**config.mk**
```make
export PLATFORM = ihp-sg13g2
export DESIGN_NAME = bram_sweep_ctrl
export DESIGN_NICKNAME = d
export VERILOG_FILES = /design/src/rtl/bram_sweep_ctrl.sv
export SDC_FILE = /design/constraint.sdc
export NUM_CORES = 1
export LEC_CHECK = 0
export CAP_MARGIN = 15
export CORE_AREA = 20 20 392 395
export CTS_CLUSTER_SIZE = 6
export DETAILED_ROUTE_END_ITERATION = 6
export DIE_AREA = 0 0 412 415
export DONT_BUFFER_PORTS = 1
export GPL_TIMING_DRIVEN = 0
export PLACE_DENSITY_LB_ADDON = 0.3
export SLEW_MARGIN = 10
export SYNTH_ARGS = -nofsm -noshare
export SYNTH_HDL_FRONTEND = slang
export SYNTH_SLANG_ARGS = --single-unit
```
**constraint.sdc**
```tcl
create_clock -name clka -period 1.6 [get_ports clka]
set_input_delay 0.08 -clock clka [delete_from_list [all_inputs] [get_ports clka]]
set_output_delay 0.08 -clock clka [all_outputs]
set_load 0.02 [all_outputs]
```
**src/rtl/bram_sweep_ctrl.sv**
```systemverilog
// bram_sweep_ctrl: fills a 512x512 multi-read BRAM from a row stream, then sweeps all sixteen read lanes; define BRAM_SWEEP_LANE_OFS_EN to stagger lanes by LANE_STRIDE
module bram_sweep_ctrl #(
  parameter int RD_LAT = 1,
  parameter int LANE_STRIDE = 32
) (
  input  logic         clka,
  input  logic         rstn,
  input  logic [9:0]   frame_len,
  input  logic         s_valid,
  output logic         s_ready,
  input  logic [511:0] s_data,
  output logic         wea,
  output logic [8:0]   addra,
  output logic [511:0] dina,
  output logic         rstb,
  output logic [143:0] addrb,
  output logic         m_valid,
  output logic         m_last,
  output logic         busy,
  output logic         frame_done
);
  typedef enum logic [1:0] {FILL, SWEEP, FLUSH} state_t;
  state_t state, state_nx;
  logic init;
  logic [8:0] lm1, wr_ptr, rd_ptr;
  logic [2:0] fl_cnt;
  logic [RD_LAT:0] vpipe, lpipe;
  logic [143:0] lanes;
  logic accept, issue, fl_exit, wr_last, rd_last;

  if (RD_LAT < 1 || RD_LAT > 4 || LANE_STRIDE < 0) begin : g_bad_param
    $error("bram_sweep_ctrl: RD_LAT must be 1..4 and LANE_STRIDE non-negative");
  end

  assign accept  = state == FILL && s_valid && s_ready;
  assign issue   = state == SWEEP;
  assign wr_last = wr_ptr == lm1;
  assign rd_last = rd_ptr == lm1;
  assign fl_exit = state == FLUSH && fl_cnt == 3'(RD_LAT);
  assign busy    = state != FILL;
  assign m_valid = vpipe[RD_LAT];
  assign m_last  = lpipe[RD_LAT];

  // lane addresses for the row currently being issued
  always_comb begin
    lanes = '0;
    for (int k = 0; k < 16; k++)
`ifdef BRAM_SWEEP_LANE_OFS_EN
      lanes[9*k +: 9] = rd_ptr + 9'(k * LANE_STRIDE);
`else
      lanes[9*k +: 9] = rd_ptr;
`endif
  end

  // next state: final accept starts the sweep, final issue starts the flush
  always_comb begin
    state_nx = (accept && wr_last) ? SWEEP :
               (issue && rd_last)  ? FLUSH :
               fl_exit             ? FILL  : state;
  end

  // state register
  always_ff @(posedge clka) state <= !rstn ? FILL : state_nx;

  // datapath: write port, read sweep, valid pipeline and frame bookkeeping
  always_ff @(posedge clka) begin
    if (!rstn) begin
      init       <= 1'b1;
      lm1        <= '0;
      s_ready    <= 1'b0;
      wea        <= 1'b0;
      addra      <= '0;
      dina       <= '0;
      rstb       <= 1'b1;
      addrb      <= '0;
      frame_done <= 1'b0;
      wr_ptr     <= '0;
      rd_ptr     <= '0;
      fl_cnt     <= '0;
      vpipe      <= '0;
      lpipe      <= '0;
    end else begin
      init       <= 1'b0;
      lm1        <= (init || fl_exit) ? ((frame_len[9] || frame_len == '0) ? 9'h1ff : frame_len[8:0] - 9'd1) : lm1;
      s_ready    <= init || fl_exit || (s_ready && !(accept && wr_last));
      wea        <= accept;
      addra      <= accept ? wr_ptr : addra;
      dina       <= accept ? s_data : dina;
      wr_ptr     <= accept ? (wr_last ? 9'd0 : wr_ptr + 9'd1) : wr_ptr;
      rd_ptr     <= issue ? (rd_last ? 9'd0 : rd_ptr + 9'd1) : rd_ptr;
      addrb      <= issue ? lanes : fl_exit ? 144'd0 : addrb;
      rstb       <= issue ? 1'b0 : fl_exit ? 1'b1 : rstb;
      frame_done <= fl_exit;
      fl_cnt     <= state == FLUSH ? fl_cnt + 3'd1 : 3'd0;
      vpipe      <= {vpipe[RD_LAT-1:0], issue};
      lpipe      <= {lpipe[RD_LAT-1:0], issue && rd_last};
    end
  end
endmodule

```
==> run_results.csv, run 1 <==
group,metric,value,unit
run_status,status,"finished with violations",
run_status,failed_checks,"fanout limit",
sta,fmaxAchievable,0.651,GHz
critical_path,r2r_slack,0.06,ns
sta,finClkSkew,0.0123,ns
critical_path,worst_r2r_start,"state[1]",
placement,io_buffers,0,
final_layout,flow.area_growth_from_synthesis,42.7,%
sta,timing.final.hold_violations,0,
final_layout,leading_cell_type_in_the_layout_fill_and_taps_excluded,"tiehi",
critical_path,worst-endpoint-required,1.78,ns
final_layout,highest_count_cells_in_the_layout_ignoring_fill_and_taps,"tiehi (571), dfrbpq_1 (570), o21ai_1 (533)",
routing,avgRoutedWirePerCell,41.1,µm
sta,setup_ws,0.0635,ns
grt,total_overflow_reported_by_the_global_router,0,
power_and_ir_drop,p_leak,4.94,µW
critical_path,crit_path_start_kind,"flip-flop",
synthesis,synth_top_area_share,59.3,%
clock_tree,cts.sink_count,571,
final_layout,utilization,48.9,%
floorplanning,boundaryPins,1197,
synthesis,seq_total_area_yosys,59.3,%
power_and_ir_drop,power.density_cell_area,579,nW/µm²
power_and_ir_drop,maximum_vdd_drop,0.0138,V
floorplanning,tap_cells,0,
floorplanning,die_w,412,µm
critical_path,worst-endpoint-arrival,1.72,ns
synthesis,ys_top_cells_by_area,"dfrbpq_1 (59%), o21ai_1 (10%), a21oi_1 (10%)",
floorplanning,core_area,138000,µm²
sta,timing.final.crit_share,96.0,%
final_layout,final_layout_size_suffix_gt1_share,8.76,%
power_and_ir_drop,p_total,39000,µW
clock_tree,tritoncts,"built",
routing,drt-pass1-iter-count,4,
critical_path,setup.worst_path.class,"flip-flop to flip-flop",
clock_tree,cts_inserted_buffers,113,
worst_hold_path,worst_hold_path.num_cells,3,
job,max_cap_violations,0,
grt,grt_antenna_before_repair,2,
worst_hold_path,hold_class,"primary input to flip-flop",
synthesis,synth_cell_type_count,31,
final_layout,final_net_count,4713,
floorplanning,die_footprint,171000,µm²
clock_tree,clockBufferDepth,3,
synthesis,syn_inst,2716,
clock_tree,clkTransAtPathRegs,0.02,ns
sta,worst-slew-pin-transition,0.338,ns
routing,initialDrtViolationCount,1855,
critical_path,path_max_fanout,8,
final_layout,final_cell_count_no_fill,4188,
placement,detailed_place_hpwl,138,mm
clock_tree,cts.root.buffer_cell,"buf_16",
critical_path,ff2ff_path_depth,9,
synthesis,yosysTopAreaCell,"dfrbpq_1",
critical_path,timing.rr.end,"dina[263]",
critical_path,cp-end-kind,"flip-flop",
placement,place.detailed.instances,3540,
floorplanning,placementRows,98,
floorplanning,chipHeight,415,µm
routing,dr_total_vias,25700,
routing,drt_drc_violations_left,0,
synthesis,synth.ff_latch_count,571,
sta,post-route-min-period,1.54,ns
synthesis,synth_warnings,1,
routing,drt_wl_total,172,mm
sta,final-setup-viol-count,0,
synthesis,synthesis.area,47200,µm²
clock_tree,h_tree_levels,4,
floorplanning,initial_core_util,34.3,%
critical_path,timing.critical_path.from,"state[1]",
placement,gp_congestion,0.683,
grt,grt_pass1_vias,25100,
grt,pin_count_of_the_biggest_net_entering_global_routing,17,
placement,pre_cts_ws,-1.04,ns
sta,finalMaxSlewViolations,0,
sta,fanout_violations,1,
worst_hold_path,min_to,"lm1[2]",
sta,max_slew_margin,86.5,%
worst_hold_path,worstHoldStart,"frame_len[9]",
synthesis,mean_syn_cell_area,17.4,µm²
final_layout,n_antenna_cell,0,
clock_tree,clock_latency,0.35,ns
routing,avgViaCountPerCell,6.15,
grt,grt_first_pass_wirelength,234,mm
grt,grt_use_total,12.4,%
sta,final.hold.worst_slack,0.0875,ns
routing,antenna_violating_nets_post_route,0,
cells in the mapped netlist:
| master | number |
|---|---|
| nor3_2 | 3 |
| nor4_1 | 3 |
| nand2b_2 | 1 |
| a21o_1 | 8 |
| buf_1 | 236 |
| a21oi_1 | 528 |
| nor2_2 | 3 |
| xor2_1 | 30 |
| and2_1 | 12 |
| tiehi | 1 |
| nor2b_2 | 1 |
| xnor2_1 | 12 |
| nand2b_1 | 1 |
| dfrbpq_1 | 571 |
| inv_1 | 4 |
| nand3b_1 | 1 |
| nand4_1 | 6 |
| or2_1 | 2 |
| buf_8 | 54 |
| o21ai_1 | 533 |
| nand2_2 | 3 |
| nand3_1 | 7 |
| nor2b_1 | 6 |
| nor4_2 | 2 |
| and4_1 | 1 |
| buf_4 | 12 |
| nand2_1 | 532 |
| nor2_1 | 30 |
| nor3_1 | 10 |
| buf_2 | 102 |
| a22oi_1 | 1 |
worst max-delay path by stage:
| stage | endpoint | slack [ns] | cells past startpoint |
|---|---|---|---|
| 6_report | dina[263] | 0.06 | 9 |
| 5_1_grt | dina[263] | -0.07 | 12 |
| 4_1_cts | dina[278] | 0.006 | 12 |
| 3_5_place_dp | dina[323] | -1.04 | 11 |
| 3_3_place_gp | dina[328] | 0.16 | 7 |
| 2_1_floorplan | addra[4] | 0.54 | 9 |
registers in the layout, summed over array words and instances, names as in the netlist:
name,count
addra,9
addrb,9
dina,512
fl_cnt,3
frame_done,1
init,1
lm1,9
lpipe,2
rd_ptr,9
rstb,1
s_ready,1
state,2
vpipe,2
wea,1
wr_ptr,9
kinds of logic after synthesis:
logic type / Yosys count / share of synthesized area, %
compound gates: 1070 / 20.6
xor+xnor: 42 / 1.29
buf+inv: 408 / 8.71
flops: 571 / 59.3
other cells: 1 / 0.0154
simple gates: 624 / 10.0
timing repair:
action                                  in CTS  in global routing
endpoints found under the hold margin      529                  0
setup buffers                                0                  3
pin swaps                                    0                  1
resized for setup                           49                 46
endpoints found under the setup margin     455                263
hold buffers                               530                  0
through the flow:
step	cell area (µm²)	setup TNS (ns)
after floorplan	51300	0
after global placement	51300	0
after detailed placement	53100	-314.09
after CTS	67100	0
after global routing	67300	-0.0651
final	67300	0
per-layer routing:
metal	track usage (%)	wire (µm)	part of all wire [%]
Metal5	0	333	0.19
Metal4	0.679	10400	6.0
Metal2	30.6	86500	50
Metal3	19.7	75000	44
power by group:
part,internal (µW),switching (µW)
Combinational,1360,1420
Sequential,20200,841
Clock,10200,4920
Total,31800,7180
worst max-delay path, stage by stage, from the launching register on:
cell and delay (ns):
dfrbpq_1 0.18, buf_8 0.08, or2_1 0.08, buf_8 0.10, buf_4 0.12, buf_2 0.18, buf_1 0.15, buf_1 0.20
o21ai_1 0.13, a21oi_1 0.15
layout make-up:
class | count | area, µm²
inverter | 4 | 21.8
buffer | 404 | 4140
timing repair buffer | 787 | 10800
sequential | 571 | 28000
fill | 7643 | 70300
clock buffer | 113 | 5130
multi-input combinational | 1736 | 15100
tie | 571 | 4140
clock inverter | 2 | 16.3
No activity file was read; power rests on OpenSTA's default activity.
==> run 2: changes to the inputs <==
- BUFFER_PORTS_ARGS: not set -> -buffer_cell sg13g2_buf_2
- CORE_AREA: 20 20 392 395 -> 20 20 388 391
- DIE_AREA: 0 0 412 415 -> 0 0 408 411
- DONT_BUFFER_PORTS: 1 -> not set
==> run_results.csv, run 2 (synthesis results as in run 1) <==
group,metric,value,unit
run_status,status,"finished with violations",
run_status,failed_checks,"fanout limit",
grt,grt_antenna_before_repair,0,
placement,io_buffers,1192,
final_layout,utilization,57.8,%
final_layout,final_layout_size_suffix_gt1_share,28.7,%
critical_path,timing.rr.end,"dina[493]",
floorplanning,tap_cells,0,
routing,initialDrtViolationCount,2386,
worst_hold_path,hold_class,"primary input to flip-flop",
floorplanning,boundaryPins,1197,
critical_path,setup.worst_path.class,"primary input to flip-flop",
final_layout,n_antenna_cell,0,
final_layout,register_area,28000,µm²
critical_path,worst-endpoint-arrival,1.78,ns
routing,avgRoutedWirePerCell,35.1,µm
clock_tree,clkTransAtPathRegs,0.02,ns
clock_tree,cts.sink_count,571,
routing,dr_total_vias,30400,
worst_hold_path,min_to,"lm1[2]",
final_layout,largest_register_ff_count,512,
placement,detailed_place_hpwl,145,mm
final_layout,highest_count_cells_in_the_layout_ignoring_fill_and_taps,"buf_2 (1332), dfrbpq_1 (571), tiehi (571)",
sta,fmaxAchievable,0.643,GHz
floorplanning,die_w,408,µm
final_layout,final_net_count,5894,
critical_path,path_max_fanout,3,
power_and_ir_drop,maximum_vdd_drop,0.0148,V
grt,grt_first_pass_wirelength,260,mm
routing,antenna_violating_nets_post_route,0,
critical_path,worst_r2r_start,"state[1]",
clock_tree,h_tree_levels,4,
routing,drt-pass1-iter-count,5,
final_layout,multiInputGateArea,15100,µm²
sta,fanout_violations,1,
worst_hold_path,worst_hold_path.num_cells,5,
sta,max_slew_margin,88.7,%
sta,final.hold.worst_slack,0.0693,ns
grt,pin_count_of_the_biggest_net_entering_global_routing,17,
power_and_ir_drop,power.density_cell_area,512,nW/µm²
clock_tree,tritoncts,"built",
critical_path,crit_path_start_kind,"primary input",
sta,worst-slew-pin-transition,0.284,ns
grt,total_overflow_reported_by_the_global_router,0,
critical_path,r2r_slack,0.09,ns
sta,post-route-min-period,1.55,ns
sta,final-setup-viol-count,0,
critical_path,worst-endpoint-required,1.83,ns
sta,timing.final.hold_violations,0,
floorplanning,initial_core_util,35.0,%
critical_path,ff2ff_path_depth,12,
final_layout,final_cell_count_no_fill,5369,
floorplanning,core_area,135000,µm²
final_layout,flow.area_growth_from_synthesis,65.1,%
power_and_ir_drop,p_leak,4.25,µW
job,max_cap_violations,0,
final_layout,largest_register,"dina",
sta,finClkSkew,0.0121,ns
placement,gp_congestion,0.666,
clock_tree,clockBufferDepth,3,
clock_tree,cts.root.buffer_cell,"buf_16",
sta,timing.final.crit_share,97.1,%
clock_tree,cts_inserted_buffers,113,
floorplanning,die_footprint,168000,µm²
worst_hold_path,worstHoldStart,"frame_len[2]",
floorplanning,placementRows,97,
routing,avgViaCountPerCell,5.67,
clock_tree,clock_latency,0.35,ns
final_layout,leading_cell_type_in_the_layout_fill_and_taps_excluded,"buf_2",
final_layout,filler_cell_count,6934,
floorplanning,chipHeight,411,µm
routing,drt_drc_violations_left,0,
critical_path,cp-end-kind,"flip-flop",
routing,drt_wl_total,188,mm
placement,place.detailed.instances,4728,
grt,grt_pass1_vias,29900,
sta,finalMaxSlewViolations,0,
grt,grt_use_total,13.9,%
## run 2: cell types whose count changed in the layout (fill, tap and decap cells not counted), sizes merged
cell / delta
buf: +1186
dlygate4sd3: -5
## run 2: area by class of cell
cell class,instances,share of cell area (%)
tie,571,5.32
multi-input combinational,1736,19.4
inverter,4,0.0280
buffer,404,5.27
sequential,571,35.9
timing repair buffer,1968,27.5
clock inverter,2,0.0210
clock buffer,113,6.58
## run 2: how the worst max path moves through the flow
stage | from | slack (ns) | endpoint | cells after the start
after floorplan | state[1] | 0.54 | addra[4] | 9
after global placement | state[1] | 0.24 | dina[114] | 9
after detailed placement | state[1] | -0.78 | dina[307] | 12
after CTS | state[1] | -0.06 | dina[114] | 11
after global routing | state[1] | -0.005 | dina[362] | 11
final | frame_len[5] | 0.05 | lm1[8] | 9
## run 2: critical path, cell delays in order
cell,delay (ns)
dlygate4sd3_1,0.39
buf_2,0.10
nor2_1,0.07
nand2_2,0.09
nor3_2,0.10
xnor2_1,0.12
dlygate4sd3_1,0.40
a21oi_1,0.06
dlygate4sd3_1,0.38
## run 2: power by group
group	internal (µW)	total, µW	switching [µW]
Sequential	20200	20400	254
Combinational	1960	4200	2240
Clock	10200	15200	4970
Total	32400	39900	7460
## run 2: timing repair
action / 4_1_cts / 5_1_grt
resized for setup: 27 / 41
endpoints found under the hold margin: 527 / 1
setup buffers: 0 / 1
endpoints found under the setup margin: 370 / 240
pin swaps: 0 / 1
hold buffers: 524 / 1
## run 2: stage by stage
stage          total power [µW]  instance area, µm²  setup TNS, ns  worst slack, ns
2_1_floorplan             22100               51300              0            0.542
5_1_grt                   40800               77900       -0.00460         -0.00460
6_report                  39900               77900              0           0.0460
3_5_place_dp              23800               63900        -147.88           -0.778
3_3_place_gp              23600               62100              0            0.244
4_1_cts                   39800               77700         -0.145          -0.0568
## run 2: per-layer routing
metal / vias to the layer above / routed length (µm) / GRT usage [%]
Metal3: 1529 / 78800 / 20.9
Metal5: - / 310 / 0
Metal1: 14300 / - / -
Metal4: 32 / 14200 / 1.43
Metal2: 14600 / 95000 / 34.9
